[config.mk]
export PLATFORM = ihp-sg13g2
export DESIGN_NAME = fetch_sequencer
export DESIGN_NICKNAME = d
export VERILOG_FILES = /design/src/rtl/fetch_pkg.sv /design/src/rtl/fetch_watchdog.sv /design/src/rtl/fetch_sequencer.sv
export SDC_FILE = /design/constraint.sdc
export NUM_CORES = 1
export LEC_CHECK = 0
export CELL_PAD_IN_SITES_DETAIL_PLACEMENT = 1
export CELL_PAD_IN_SITES_GLOBAL_PLACEMENT = 1
export CORE_MARGIN = 22
export CORE_UTILIZATION = 40
export CTS_CLUSTER_SIZE = 5
export DETAILED_ROUTE_END_ITERATION = 8
export DONT_BUFFER_PORTS = 1
export PLACE_DENSITY = 0.72
export SETUP_SLACK_MARGIN = 0.05
export SYNTH_ARGS = -nofsm -noshare
export SYNTH_HDL_FRONTEND = slang
export SYNTH_SLANG_ARGS = --single-unit
[constraint.sdc]
create_clock -name Clk_Core -period 3.1 [get_ports Clk_Core]
set_input_delay 0.93 -clock Clk_Core [delete_from_list [all_inputs] [get_ports Clk_Core]]
set_output_delay 0.93 -clock Clk_Core [all_outputs]
set_load 0.02 [all_outputs]
[src/rtl/fetch_pkg.sv]
// Shared types and constants for the fetch sequencer: FSM state encoding,
// PC select codes and the instruction-alignment helper.
package fetch_pkg;

  typedef enum logic [1:0] {
    ST_IDLE   = 2'b00,
    ST_FETCH  = 2'b01,
    ST_HOLD   = 2'b10,
    ST_HALTED = 2'b11
  } fetch_state_e;

  localparam logic PC_SEL_INC  = 1'b0;
  localparam logic PC_SEL_LOAD = 1'b1;

  localparam logic [31:0] ALIGN_MASK = 32'h0000_0003;

  function automatic logic is_misaligned(input logic [31:0] addr);
    return |(addr & ALIGN_MASK);
  endfunction

endpackage

[src/rtl/fetch_watchdog.sv]
// Counts consecutive stalled fetch cycles and flags the cycle in which the
// stall reaches TIMEOUT_CYCLES. TIMEOUT_CYCLES=0 disables the watchdog.
module fetch_watchdog #(
  parameter int unsigned TIMEOUT_CYCLES = 255,
  parameter int unsigned TO_W           = 8
) (
  input  logic clk_i,
  input  logic rst_n_i,
  input  logic enable_i,
  input  logic clear_i,
  output logic expired_o
);

  localparam logic [TO_W-1:0] LAST_COUNT = TO_W'(TIMEOUT_CYCLES - 1);

  logic [TO_W-1:0] count_q, count_d;

  always_comb begin
    count_d = count_q;
    if (clear_i) begin
      count_d = '0;
    end else if (enable_i && (count_q != '1)) begin
      count_d = count_q + 1'b1;
    end
  end

  // NOTE: sequential state is updated only with non-blocking assignments so every
  // flop samples the pre-edge value of its neighbours.
  always_ff @(posedge clk_i) begin
    if (!rst_n_i) count_q <= '0;
    else          count_q <= count_d;
  end

  // The current stalled cycle is counted as well, so expiry fires on stall number TIMEOUT_CYCLES.
  assign expired_o = (TIMEOUT_CYCLES != 0) && enable_i && (count_q == LAST_COUNT);

endmodule

[src/rtl/fetch_sequencer.sv]
// Fetch control for the single-cycle core: steers program_counter, runs the imem
// req/ack handshake and buffers one instruction for decode.
module fetch_sequencer
  import fetch_pkg::*;
#(
  parameter int unsigned TIMEOUT_CYCLES = 255,
  parameter int unsigned TO_W           = 8
) (
  input  logic        Clk_Core,
  input  logic        Rst_Core_N,
  input  logic [31:0] Program_Count,
  output logic        PC_Sel,
  output logic [31:0] Program_Count_Imm,
  output logic        Imem_Req,
  output logic [31:0] Imem_Addr,
  input  logic        Imem_Ack,
  input  logic [31:0] Imem_Rdata,
  output logic        Instr_Valid,
  output logic [31:0] Instr,
  output logic [31:0] Instr_PC,
  input  logic        Instr_Ready,
  input  logic        Redirect_Valid,
  input  logic [31:0] Redirect_Target,
  input  logic        Halt,
  output logic        Halted,
  output logic        Fault
);

  fetch_state_e state_q, state_d;
  logic         redir_pend_q, redir_pend_d;
  logic [31:0]  redir_tgt_q, redir_tgt_d;
  logic         halt_pend_q, halt_pend_d;
  logic [31:0]  instr_q, instr_d;
  logic [31:0]  instr_pc_q, instr_pc_d;
  logic         fault_q, fault_d;
  logic         wd_enable, wd_expired, redir_bad;

  assign wd_enable = (state_q == ST_FETCH) && !Imem_Ack;

  fetch_watchdog #(
    .TIMEOUT_CYCLES(TIMEOUT_CYCLES),
    .TO_W          (TO_W)
  ) u_watchdog (
    .clk_i    (Clk_Core),
    .rst_n_i  (Rst_Core_N),
    .enable_i (wd_enable),
    .clear_i  (!wd_enable),
    .expired_o(wd_expired)
  );

  assign redir_bad = Redirect_Valid && is_misaligned(Redirect_Target);

  // NOTE: every signal driven here gets a default first, so no path can infer a latch.
  always_comb begin
    state_d           = state_q;
    redir_pend_d      = redir_pend_q;
    redir_tgt_d       = redir_tgt_q;
    halt_pend_d       = halt_pend_q;
    instr_d           = instr_q;
    instr_pc_d        = instr_pc_q;
    fault_d           = fault_q;
    PC_Sel            = PC_SEL_LOAD;
    Program_Count_Imm = Program_Count;

    unique case (state_q)
      ST_IDLE: state_d = Halt ? ST_HALTED : ST_FETCH;

      ST_FETCH: begin
        if (Halt) halt_pend_d = 1'b1;
        if (redir_bad) begin
          fault_d      = 1'b1;
          redir_pend_d = 1'b0;
          state_d      = ST_HALTED;
        end else if (Imem_Ack) begin
          if (Redirect_Valid || redir_pend_q) begin
            // A redirect seen during this fetch makes the returned word stale; restart at the newest target.
            Program_Count_Imm = Redirect_Valid ? Redirect_Target : redir_tgt_q;
            redir_pend_d      = 1'b0;
          end else begin
            instr_d    = Imem_Rdata;
            instr_pc_d = Program_Count;
            state_d    = ST_HOLD;
          end
        end else if (wd_expired) begin
          fault_d = 1'b1;
          state_d = ST_HALTED;
        end else if (Redirect_Valid) begin
          redir_pend_d = 1'b1;
          redir_tgt_d  = Redirect_Target;
        end
      end

      ST_HOLD: begin
        if (Halt) halt_pend_d = 1'b1;
        if (redir_bad) begin
          fault_d = 1'b1;
          state_d = ST_HALTED;
        end else if (Redirect_Valid) begin
          Program_Count_Imm = Redirect_Target;
          state_d           = ST_FETCH;
        end else if (Instr_Ready) begin
          PC_Sel  = PC_SEL_INC;
          state_d = (Halt || halt_pend_q) ? ST_HALTED : ST_FETCH;
        end
      end

      ST_HALTED: ;

      default: state_d = ST_IDLE;
    endcase
  end

  always_ff @(posedge Clk_Core) begin
    if (!Rst_Core_N) begin
      state_q      <= ST_IDLE;
      redir_pend_q <= 1'b0;
      redir_tgt_q  <= '0;
      halt_pend_q  <= 1'b0;
      instr_q      <= '0;
      instr_pc_q   <= '0;
      fault_q      <= 1'b0;
    end else begin
      state_q      <= state_d;
      redir_pend_q <= redir_pend_d;
      redir_tgt_q  <= redir_tgt_d;
      halt_pend_q  <= halt_pend_d;
      instr_q      <= instr_d;
      instr_pc_q   <= instr_pc_d;
      fault_q      <= fault_d;
    end
  end

  assign Imem_Req    = (state_q == ST_FETCH);
  assign Imem_Addr   = Program_Count;
  assign Instr_Valid = (state_q == ST_HOLD);
  assign Instr       = instr_q;
  assign Instr_PC    = instr_pc_q;
  assign Halted      = (state_q == ST_HALTED);
  assign Fault       = fault_q;

endmodule

[Word level (Yosys, flattened, before mapping)]
Cells that the tools add are included.
Operators by class
  $add $sub $neg: 1
  multipliers: 0
  div/mod/pow operators: 0
  magnitude comparators: 0
  eq/ne operators: 13
  shift operators: 0
  muxes and demuxes: 31
  bitwise logic cells: 4
  reductions and logical operators: 20
Operators by type and width (number)
  2-to-1 mux 32 bit: 6
  case mux 32 bit (2 select lines): 1
  AND reduction 4 bit: 5
  2-to-1 mux 2 bit: 9
  2-to-1 mux 1 bit: 13
  adder 8 x 1 -> 8 bit (second input constant): 1
  equality test 8 bit (second input constant): 1
  inequality test 4 x 1 -> 1 bit (second input constant): 2
  inequality test 8 bit (second input constant): 1
  inequality test 3 x 1 -> 1 bit (second input constant): 2
  case mux 2 bit (3 select lines): 1
  nonzero test 3 bit: 2
  equality test 2 bit (second input constant): 2
  logical AND 1 bit: 4
  inequality test 4 bit (second input constant): 1
  inverter 1 bit: 4
  AND reduction 2 bit: 2
  OR reduction 2 bit: 2
  inequality test 3 x 2 -> 1 bit (second input constant): 1
  inequality test 3 bit (second input constant): 1
  equality test 2 x 1 -> 1 bit (second input constant): 1
  zero test 2 bit: 1
  logical OR 1 bit: 2
  inequality test 2 x 1 -> 1 bit (second input constant): 1
  3 further kinds: 3
Storage, ports and cells
  bits in registers: 109
  latch bits: 0
  RAM bits: 0
  ROM bits: 0
  bits of input ports: 102
  output and inout bits: 133
  word-level logic and storage cells: 77
  memories: 0

[Depth between registers and ports, before layout]
Gate-level depths: netlist of run 1.
  depth in word-level cells: 7
  mapped depth: 9
  mapped depth without buffers: 6

[Hierarchy]
From an unflattened synthesis of run 1, not the netlist that was laid out.
Second synthesis, totals
  cells, all modules: 703
  area total of the unflattened synthesis: 10793.8 µm²
Modules (own cells, without submodules)
  fetch_sequencer: instances 1, cells an instance 652, area an instance 9966.5 µm², seq. area each 4947.9 µm²
  fetch_watchdog: instances 1, cells an instance 51, area an instance 827.4 µm², seq. area each 391.9 µm²

[Worst setup path after synthesis of run 1]
No wires, ideal clock.
  kind: input to output
  from: in Redirect_Valid
  to: out Program_Count_Imm[2]
  arrival time: 1624 ps
  data required time: 2170 ps
  slack: 546 ps
  stages on the path: 7
  buffers on the path: 3
  path through: buf_1 and2_1 and2_1 buf_1 buf_2 a22oi_1 nand2_1
On the way
  word-level cells in the longest chain between the ends: 5
  elaborated cells on any way between the ends: 9
RTL lines
  start: declaration: line fetch_sequencer.sv:22  | input logic Redirect_Valid,
  2-to-1 mux 32 bit or logical OR 1 bit (tied branches)
  2-to-1 mux 32 bit: line fetch_sequencer.sv:75  | if (Redirect_Valid || redir_pend_q) begin
  2-to-1 mux 32 bit: line fetch_sequencer.sv:74  | end else if (Imem_Ack) begin
  2-to-1 mux 32 bit: line fetch_sequencer.sv:70  | if (redir_bad) begin
  case mux 32 bit (2 select lines) *: line fetch_sequencer.sv:65  | unique case (state_q)
  end: declaration: line fetch_sequencer.sv:13  | output logic [31:0] Program_Count_Imm,
Every way passes the cells marked *; elsewhere a longest branch is shown, timed or not.

[Final worst setup path of run 1]
  from: in Imem_Ack
  to: out Program_Count_Imm[4]
On the way
  word-level cells in the longest chain between the ends: 3
RTL lines
  start: declaration: line fetch_sequencer.sv:16  | input logic Imem_Ack,
  2-to-1 mux 32 bit: line fetch_sequencer.sv:74
  2-to-1 mux 32 bit: line fetch_sequencer.sv:70
  case mux 32 bit (2 select lines): line fetch_sequencer.sv:65
Every way passes these cells.

==> impl_metrics.py, run 1 <==
metrics = {
    "power_and_ir_drop": {
        "p_leak_uw": 0.843,
        "power.density_mw_per_mm2": 290,
        "p_total_uw": 3370,
        "max-vdd-ir-drop_mv": 3.53,
    },
    "global_routing": {
        "grtUsageTotal": 0.0801,
        "grt_max_degree": 17,
        "grt_pass1_wl_mm": 37.0,
        "overflow": 0,
        "grt_pass1_vias": 4788,
        "antenna_found_initial": 0,
    },
    "min_path": {
        "holdCritStartpoint": "redir_tgt_q[1]$_SDFFE_PN0P_",
        "hold_end": "redir_tgt_q[1]$_SDFFE_PN0P_",
        "hp-class": "reg -> reg",
        "whs_path_depth": 1,
    },
    "timing": {
        "finClkSkew_ps": 2.50,
        "setup_violations": 0,
        "period_share": 0.918,
        "worst_slack_ps": 253,
        "finalMaxSlewViolations": 0,
        "maxSlewHeadroom": 0.779,
        "min_period_ps": 2850,
        "tightest_slew_ps": 555,
        "rsz0062_at_grt": "no",
        "fmax_mhz": 351,
        "final.setup.tns_ps": 0,
        "drv_fanout": 1,
        "hold_viol": 0,
    },
    "worst_setup_path": {
        "rr_worst_depth": 8,
        "cp_data_required_time_ps": 2170,
        "crit_fanout": 8,
        "crit_type": "in -> out",
        "critPathLaunchType": "primary input",
        "timing.rr.end": "redir_tgt_q[8]$_SDFFE_PN0P_",
        "startpoint": "Imem_Ack",
        "r2r_start": "state_q[1]$_SDFFE_PN0P_",
        "worstPathArrival_ps": 1920,
        "critPathCaptureType": "primary output",
        "reg2reg_setup_slack_ps": 1170,
    },
    "route": {
        "drt-initial-drc-count": 174,
        "wirelength_mm": 25.3,
        "vias": 4540,
        "antenna_left": 0,
        "viasPerCell": 5.98,
        "drc": 0,
        "drt-pass1-iter-count": 4,
        "post_drt_wl_per_cell_um": 33.3,
    },
    "place": {
        "placed_cells": 739,
        "placed_area_sq_mm": 0.0108,
        "gp_congestion": 0.602,
        "numPortBuffers": 0,
        "place_ws_ps": 239,
        "dp_hpwl_mm": 21.2,
    },
    "cts": {
        "htree_num_levels": 4,
        "worstSkewPairLatency_ps": 300,
        "ctsHoldBuffers": 0,
        "root_buffer": "buf_8",
        "clock-sinks": 109,
        "cts_inserted_buffers": 17,
        "cts_tree": "built",
        "cts_resized": 0,
        "clock_path_buffers": 2,
        "cts_setup_buffers": 0,
        "clk_pin_slew_ps": 30,
    },
    "cells_and_area": {
        "fillCellCount": 1768,
        "multi_input_area_sq_mm": 0.00415,
        "regArea_sq_mm": 0.00534,
        "final_cell_count_no_fill": 759,
        "fin_nets": 860,
        "n_antenna_cell": 0,
        "final_cell_area_sq_mm": 0.0116,
        "drive_gt1_frac": 0.117,
        "area_growth_syn_to_layout_pct": 12.7,
    },
    "floorplanning": {
        "die_area_sq_mm": 0.0418,
        "initial_core_util": 0.404,
        "num_rows": 42,
        "core_area_sq_mm": 0.0255,
        "nWellTaps": 0,
        "die_y_um": 204,
        "ioPinCount": 235,
        "die_width_um": 204,
    },
    "synthesis": {
        "ys_warn_count": 1,
        "ys_ff_latch": 109,
        "ys_seq_area_frac": 0.519,
        "syn_area_per_cell_sq_um": 15.9,
        "syn_area_sq_mm": 0.0103,
        "yosysUniqueCellTypes": 32,
        "syn_inst": 649,
    },
    "run": {
        "max_cap_violations": 0,
    },
    "run_status": {
        "violations": "fanout limit",
        "status": "finished, violations left",
    },
}
==> area by class of cell <==
cell class,count,share of cell area
Clock inverter,3,0.00141
Inverter,10,0.00516
Sequential cell,109,0.460
Tie cell,109,0.0682
Clock buffer,17,0.0646
Timing Repair Buffer,64,0.0429
Multi-Input combinational cell,447,0.358
==> Yosys cell counts <==
| master | instances | area (sq um) |
|---|---|---|
| nand2_1 | 131 | 951 |
| and4_1 | 1 | 14.5 |
| a21oi_1 | 70 | 635 |
| nor2b_1 | 1 | 9.07 |
| a21o_1 | 2 | 25.4 |
| nand3b_1 | 3 | 38.1 |
| xnor2_1 | 1 | 14.5 |
| nor3_1 | 6 | 54.4 |
| a21oi_2 | 30 | 435 |
| nand2_2 | 30 | 327 |
| inv_1 | 9 | 49.0 |
| nor4_2 | 1 | 21.8 |
| tiehi | 1 | 7.26 |
| nor2_2 | 1 | 10.9 |
| inv_4 | 1 | 10.9 |
| xor2_1 | 1 | 14.5 |
| dfrbpq_1 | 109 | 5340 |
| o21ai_1 | 38 | 345 |
| buf_1 | 52 | 377 |
| buf_2 | 20 | 181 |
| nand3_1 | 5 | 45.4 |
| nor3_2 | 1 | 16.3 |
| buf_8 | 4 | 94.3 |
| nor2_1 | 13 | 94.3 |
| nand2b_2 | 1 | 14.5 |
| nand4_1 | 2 | 21.8 |
| a22oi_1 | 32 | 347 |
| buf_4 | 6 | 87.1 |
| nand2b_1 | 68 | 617 |
| and2_1 | 6 | 54.4 |
| a221oi_1 | 2 | 29.0 |
| nor4_1 | 1 | 10.9 |
==> cell usage in the layout, fill, tap and decap left out, drive strengths merged <==
cell type,instances
a21oi,100
o21ai,38
nor4,2
buf,81
a21o,2
and2,6
and4,1
a221oi,2
xor2,1
inv,13
dfrbpq,109
tiehi,109
a22oi,32
nand3b,3
nor2,14
nand4,2
nand2,161
nand3,5
xnor2,1
nand2b,69
nor2b,1
nor3,7
==> critical path: stages <==
cell and delay [ps]:
nand2_1 80, nor3_2 200, buf_1 220, buf_1 210, a22oi_1 140, nand2_1 130
==> power breakdown <==
part | switching, uW | internal, uW
logic | 128 | 60.8
registers | 38.8 | 1960
clock network | 405 | 775
total | 571 | 2790
==> routing by layer <==
layer / global-route usage / routed length, um / vias to the layer above / part of all wire
Metal1: - / - / 2325 / -
Metal2: 0.197 / 13100 / 2139 / 0.52
Metal3: 0.129 / 11400 / 76 / 0.45
Metal4: 0.00213 / 697 / 0 / 0.028
Metal5: 0 / 0 / - / 0
==> per-stage QoR <==
step	utilization	hold WS [ps]
CTS	0.456	276
finish	0.456	272
floorplan	-	256
detailed placement	0.426	266
global placement	0.426	266
global route	0.456	277
==> state kept, by name (all words and copies together), names as in the netlist <==
register / cells
Instr: 32
state_q: 2
Fault: 1
redir_pend_q: 1
u_watchdog.count_q: 8
halt_pend_q: 1
Instr_PC: 32
redir_tgt_q: 32
==> how the worst max path moves through the flow <==
stage | end | slack (ps)
after floorplan | Program_Count_Imm[2] | 550
after global placement | Program_Count_Imm[21] | 290
after detailed placement | Program_Count_Imm[9] | 240
after CTS | Program_Count_Imm[9] | 240
after global routing | Program_Count_Imm[4] | 160
final | Program_Count_Imm[4] | 250
==> logic make-up after synthesis <==
family | synth area share
other | 0.000705
and+or+nand+nor | 0.224
DFF | 0.519
xor gates and xnor gates | 0.00282
AOI/OAI and AO/OA | 0.176
buffers and inverters | 0.0777
No activity file was read; power rests on OpenSTA's default activity.
==> inputs of run 2 (changes only) <==
--- a/config.mk
+++ b/config.mk
@@ -7,7 +7,6 @@
 export LEC_CHECK = 0
 export CELL_PAD_IN_SITES_DETAIL_PLACEMENT = 1
 export CELL_PAD_IN_SITES_GLOBAL_PLACEMENT = 1
-export CORE_MARGIN = 22
 export CORE_UTILIZATION = 40
 export CTS_CLUSTER_SIZE = 5
 export DETAILED_ROUTE_END_ITERATION = 8
==> run 2 against run 1 <==
Effect of this change: the flow still finishes with violations (fanout limit); non-clock buffer count is 8 higher; core utilization is 0.28 points higher; critical path depth is 1 higher; flip-flop and latch count stayed put; fmax is 0.32% lower; combinational power hardly changed; hold slack better by 6.9 ps; sequential share of layout area is 0.14 points lower; clock skew is 9.6 ps higher; critical path type unchanged; largest cell class unchanged.
==> impl_metrics.py, run 2 (synthesized netlist as in run 1, its figures left out) <==
metrics = {
    "timing": {
        "rsz0062_at_grt": "no",
        "setup_violations": 0,
        "hold_viol": 0,
        "fmax_mhz": 350,
        "final.setup.tns_ps": 0,
        "tightest_slew_ps": 515,
        "drv_fanout": 1,
        "finClkSkew_ps": 12.1,
        "period_share": 0.921,
        "maxSlewHeadroom": 0.795,
        "min_period_ps": 2860,
        "finalMaxSlewViolations": 0,
    },
    "worst_setup_path": {
        "cp_data_required_time_ps": 2170,
        "crit_fanout": 8,
        "critPathLaunchType": "primary input",
        "worstPathArrival_ps": 1930,
        "critPathCaptureType": "primary output",
        "crit_type": "in -> out",
    },
    "floorplanning": {
        "core_area_sq_mm": 0.0254,
        "nWellTaps": 0,
        "die_width_um": 195,
        "die_y_um": 195,
        "die_area_sq_mm": 0.0382,
        "initial_core_util": 0.406,
        "num_rows": 42,
        "ioPinCount": 235,
    },
    "place": {
        "dp_hpwl_mm": 19.8,
        "placed_cells": 747,
        "gp_congestion": 0.565,
        "numPortBuffers": 0,
    },
    "cells_and_area": {
        "layout_common_cells": "131 x nand2_1, 109 x dfrbpq_1, 109 x tiehi, 70 x a21oi_1, 68 x nand2b_1",
        "drive_gt1_frac": 0.115,
        "final_cell_count_no_fill": 767,
        "area_growth_syn_to_layout_pct": 13.0,
        "postLayoutCoreUtil": 0.459,
        "n_antenna_cell": 0,
        "final_common_cell": "nand2_1",
        "fin_nets": 868,
        "multi_input_area_sq_mm": 0.00415,
        "fillCellCount": 1774,
        "regArea_sq_mm": 0.00534,
    },
    "cts": {
        "cts_setup_buffers": 0,
        "clock-sinks": 109,
        "root_buffer": "buf_8",
        "cts_inserted_buffers": 17,
        "htree_num_levels": 4,
        "cts_tree": "built",
        "cts_resized": 0,
        "clock_path_buffers": 2,
        "clk_pin_slew_ps": 30,
        "worstSkewPairLatency_ps": 310,
        "ctsHoldBuffers": 0,
    },
    "global_routing": {
        "grt_pass1_wl_mm": 36.3,
        "metal4_usage": 0.000348,
        "grt_max_degree": 17,
        "grt_pass1_vias": 4811,
        "grtUsageTotal": 0.0836,
        "antenna_found_initial": 0,
        "busiest_layer": "Metal2",
        "grtUsagemetal3": 0.133,
        "gr-usage-metal2": 0.210,
        "overflow": 0,
    },
    "power_and_ir_drop": {
        "p_leak_uw": 0.839,
        "power.density_mw_per_mm2": 289,
        "max-vdd-ir-drop_mv": 3.66,
    },
    "route": {
        "antenna_left": 0,
        "vias": 4592,
        "drc": 0,
        "drt-pass1-iter-count": 4,
        "drt-initial-drc-count": 217,
        "wirelength_mm": 24.0,
        "viasPerCell": 5.99,
        "post_drt_wl_per_cell_um": 31.4,
    },
    "run_status": {
        "violations": "fanout limit",
        "status": "finished, violations left",
    },
    "min_path": {
        "hp-class": "reg -> reg",
    },
    "run": {
        "max_cap_violations": 0,
    },
}
-- run 2: cell types whose count changed in the layout (fill, tap and decap cells not counted), sizes merged --
| cell | change |
|---|---|
| buf | +8 |
-- run 2: cell type report --
cell class	count	share of cell area
multi-input combinational	447	0.356
sequential	109	0.459
clock inverter	3	0.00140
timing repair buffer	72	0.0458
inverter	10	0.00514
clock buffer	17	0.0644
tie	109	0.0680
-- run 2: power breakdown --
group          internal (uW)  switching (uW)  total (uW)
logic                   61.0             126         187
registers               1960            38.6        2000
clock network            776             398        1170
total                   2790             563        3360
-- run 2: path summary, 6_finish.rpt --
kind	startpoint	endpoint	slack, ps	cells past startpoint
worst max-delay path	Imem_Ack	Program_Count_Imm[7]	240	7
worst min-delay path	redir_tgt_q[0]$_SDFFE_PN0P_	redir_tgt_q[0]$_SDFFE_PN0P_	280	1
worst max register to register	u_watchdog.count_q[3]$_SDFFE_PN0P_	redir_tgt_q[10]$_SDFFE_PN0P_	1420	7
worst min register to register	redir_tgt_q[0]$_SDFFE_PN0P_	redir_tgt_q[0]$_SDFFE_PN0P_	280	1
-- run 2: layer usage --
layer,share of wire,vias up,wire [um]
Metal4,0.019,0,446
Metal2,0.53,2186,12800
Metal5,0,-,0
Metal1,-,2341,-
Metal3,0.45,65,10900
-- run 2: metrics by stage --
stage | area, sq um | power, uW | hold slack, ps | setup slack [ps]
2_1_floorplan | 11100 | 2180 | 256 | 546
3_3_place_gp | 10900 | 2190 | 265 | 279
3_5_place_dp | 10900 | 2200 | 273 | 230
4_1_cts | 11600 | 3380 | 281 | 230
5_1_grt | 11600 | 3450 | 293 | 121
6_report | 11600 | 3360 | 279 | 244
-- run 2: critical path, cell delays in order --
cell and delay, ps:
nand2_1 80, nor3_2 210, o21ai_1 120, buf_1 190
buf_1 180, nand2_1 60, nand2_1 150
==> inputs of run 3 (changes only) <==
--- a/config.mk
+++ b/config.mk
@@ -5,13 +5,13 @@
 export SDC_FILE = /design/constraint.sdc
 export NUM_CORES = 1
 export LEC_CHECK = 0
+export BUFFER_PORTS_ARGS = -buffer_cell sg13g2_buf_1
 export CELL_PAD_IN_SITES_DETAIL_PLACEMENT = 1
 export CELL_PAD_IN_SITES_GLOBAL_PLACEMENT = 1
 export CORE_UTILIZATION = 40
 export CTS_CLUSTER_SIZE = 5
 export DETAILED_ROUTE_END_ITERATION = 8
-export DONT_BUFFER_PORTS = 1
-export PLACE_DENSITY = 0.72
+export PLACE_DENSITY = 0.86
 export SETUP_SLACK_MARGIN = 0.05
 export SYNTH_ARGS = -nofsm -noshare
 export SYNTH_HDL_FRONTEND = slang
==> run 3 against run 2 <==
Effect of this change: the run still ends with fanout limit unresolved; worst setup slack lost 84 ps; clock skew is 5.1 ps lower; flip-flop and latch count unchanged; design area up 15%; critical path type unchanged; largest power group unchanged; highest routed layer unchanged.
==> impl_metrics.py, run 3 (synthesized netlist as in run 1, its figures left out) <==
metrics = {
    "cells_and_area": {
        "layout_common_cells": "297 x buf_1, 131 x nand2_1, 109 x dfrbpq_1, 109 x tiehi, 70 x a21oi_1",
        "fin_nets": 1104,
        "fillCellCount": 1847,
        "final_common_cell": "buf_1",
        "drive_gt1_frac": 0.0927,
        "area_growth_syn_to_layout_pct": 30.0,
        "n_antenna_cell": 0,
        "postLayoutCoreUtil": 0.528,
    },
    "timing": {
        "finalMaxSlewViolations": 0,
        "fmax_mhz": 340,
        "period_share": 0.949,
        "finClkSkew_ps": 7.07,
        "tightest_slew_ps": 449,
        "rsz0062_at_grt": "no",
        "hold_viol": 0,
        "drv_fanout": 1,
        "setup_violations": 0,
        "final.setup.tns_ps": 0,
        "min_period_ps": 2940,
        "maxSlewHeadroom": 0.821,
    },
    "floorplanning": {
        "nWellTaps": 0,
        "die_width_um": 195,
        "core_area_sq_mm": 0.0254,
        "initial_core_util": 0.406,
        "die_y_um": 195,
        "die_area_sq_mm": 0.0382,
        "ioPinCount": 235,
        "num_rows": 42,
    },
    "cts": {
        "ctsHoldBuffers": 0,
        "cts_inserted_buffers": 17,
        "cts_tree": "built",
        "cts_setup_buffers": 0,
        "cts_resized": 0,
        "root_buffer": "buf_8",
        "htree_num_levels": 4,
        "clock_path_buffers": 2,
        "clk_pin_slew_ps": 30,
        "clock-sinks": 109,
        "worstSkewPairLatency_ps": 300,
    },
    "worst_setup_path": {
        "path_buf_inv": 4,
        "critPathCaptureType": "primary output",
        "worstPathArrival_ps": 2010,
        "crit_type": "in -> out",
        "slowest_stage": "nor2_1",
        "crit_fanout": 8,
        "critPathMostFrequentCell": "buf_1",
        "cp_slowest_stage_delay_ps": 180,
        "path_cells": "buf_1 > nor2_1 > and2_1 > o21ai_1 > buf_2 > buf_1 > nand2_1 > nand2_1 > buf_1",
        "critPathLaunchType": "primary input",
        "cp_data_required_time_ps": 2170,
        "crit_family": "buffers and inverters",
    },
    "global_routing": {
        "grt_pass1_wl_mm": 40.2,
        "gr-usage-metal2": 0.228,
        "grtUsageTotal": 0.0912,
        "grt_pass1_vias": 5774,
        "overflow": 0,
        "busiest_layer": "Metal2",
        "antenna_found_initial": 0,
        "metal4_usage": 0,
        "grt_max_degree": 17,
        "grtUsagemetal3": 0.146,
    },
    "place": {
        "dp_hpwl_mm": 21.7,
        "numPortBuffers": 234,
        "gp_congestion": 0.566,
    },
    "route": {
        "drt-initial-drc-count": 219,
        "drc": 0,
        "vias": 5241,
        "post_drt_wl_per_cell_um": 25.9,
        "viasPerCell": 5.23,
        "drt-pass1-iter-count": 4,
        "wirelength_mm": 26.0,
        "antenna_left": 0,
    },
    "power_and_ir_drop": {
        "max-vdd-ir-drop_mv": 3.32,
        "power.density_mw_per_mm2": 258,
        "p_leak_uw": 0.703,
    },
    "run": {
        "max_cap_violations": 0,
    },
    "min_path": {
        "hp-class": "reg -> reg",
    },
    "run_status": {
        "violations": "fanout limit",
        "status": "finished, violations left",
    },
}
-- run 3: changes by cell type in the layout (fill, tap and decap cells not counted), sizes merged --
cell	before	now
buf	89	325
-- run 3: metal layers --
metal / up-vias / wire length [um]
Metal1: 2815 / -
Metal2: 2364 / 13900
Metal3: 62 / 11700
Metal4: 0 / 334
Metal5: - / 0
-- run 3: where the power goes --
part	internal, uW	switching (uW)
clock network	775	397
registers	1960	15.3
logic	106	201
-- run 3: path summary, 6_finish.rpt --
kind | from | endpoint | slack, ps | cells after the start
max | Redirect_Target[1] | Program_Count_Imm[28] | 160 | 9
min | redir_tgt_q[0]$_SDFFE_PN0P_ | redir_tgt_q[0]$_SDFFE_PN0P_ | 280 | 1
max reg2reg | state_q[1]$_SDFFE_PN0P_ | redir_tgt_q[2]$_SDFFE_PN0P_ | 1220 | 9
min reg2reg | redir_tgt_q[0]$_SDFFE_PN0P_ | redir_tgt_q[0]$_SDFFE_PN0P_ | 280 | 1
-- run 3: area by class of cell --
class / count / area, sq um / area share
sequential: 109 / 5340 / 0.399
inverter: 10 / 59.9 / 0.00447
multi-input combinational: 447 / 4150 / 0.310
tie: 109 / 791 / 0.0591
clock buffer: 17 / 749 / 0.0560
timing repair buffer: 308 / 2280 / 0.171
clock inverter: 3 / 16.3 / 0.00122
-- run 3: per-stage QoR --
| step | setup slack (ps) | instances | instance area [sq um] | hold slack [ps] | power, uW |
|---|---|---|---|---|---|
| 2_1_floorplan | 546 | 757 | 11100 | 256 | 2180 |
| 3_3_place_gp | 214 | 983 | 12600 | 268 | 2290 |
| 3_5_place_dp | 123 | 983 | 12600 | 272 | 2300 |
| 4_1_cts | 125 | 1003 | 13400 | 280 | 3480 |
| 5_1_grt | 55.5 | 1003 | 13400 | 295 | 3560 |
| 6_report | 159 | 1003 | 13400 | 279 | 3450 |
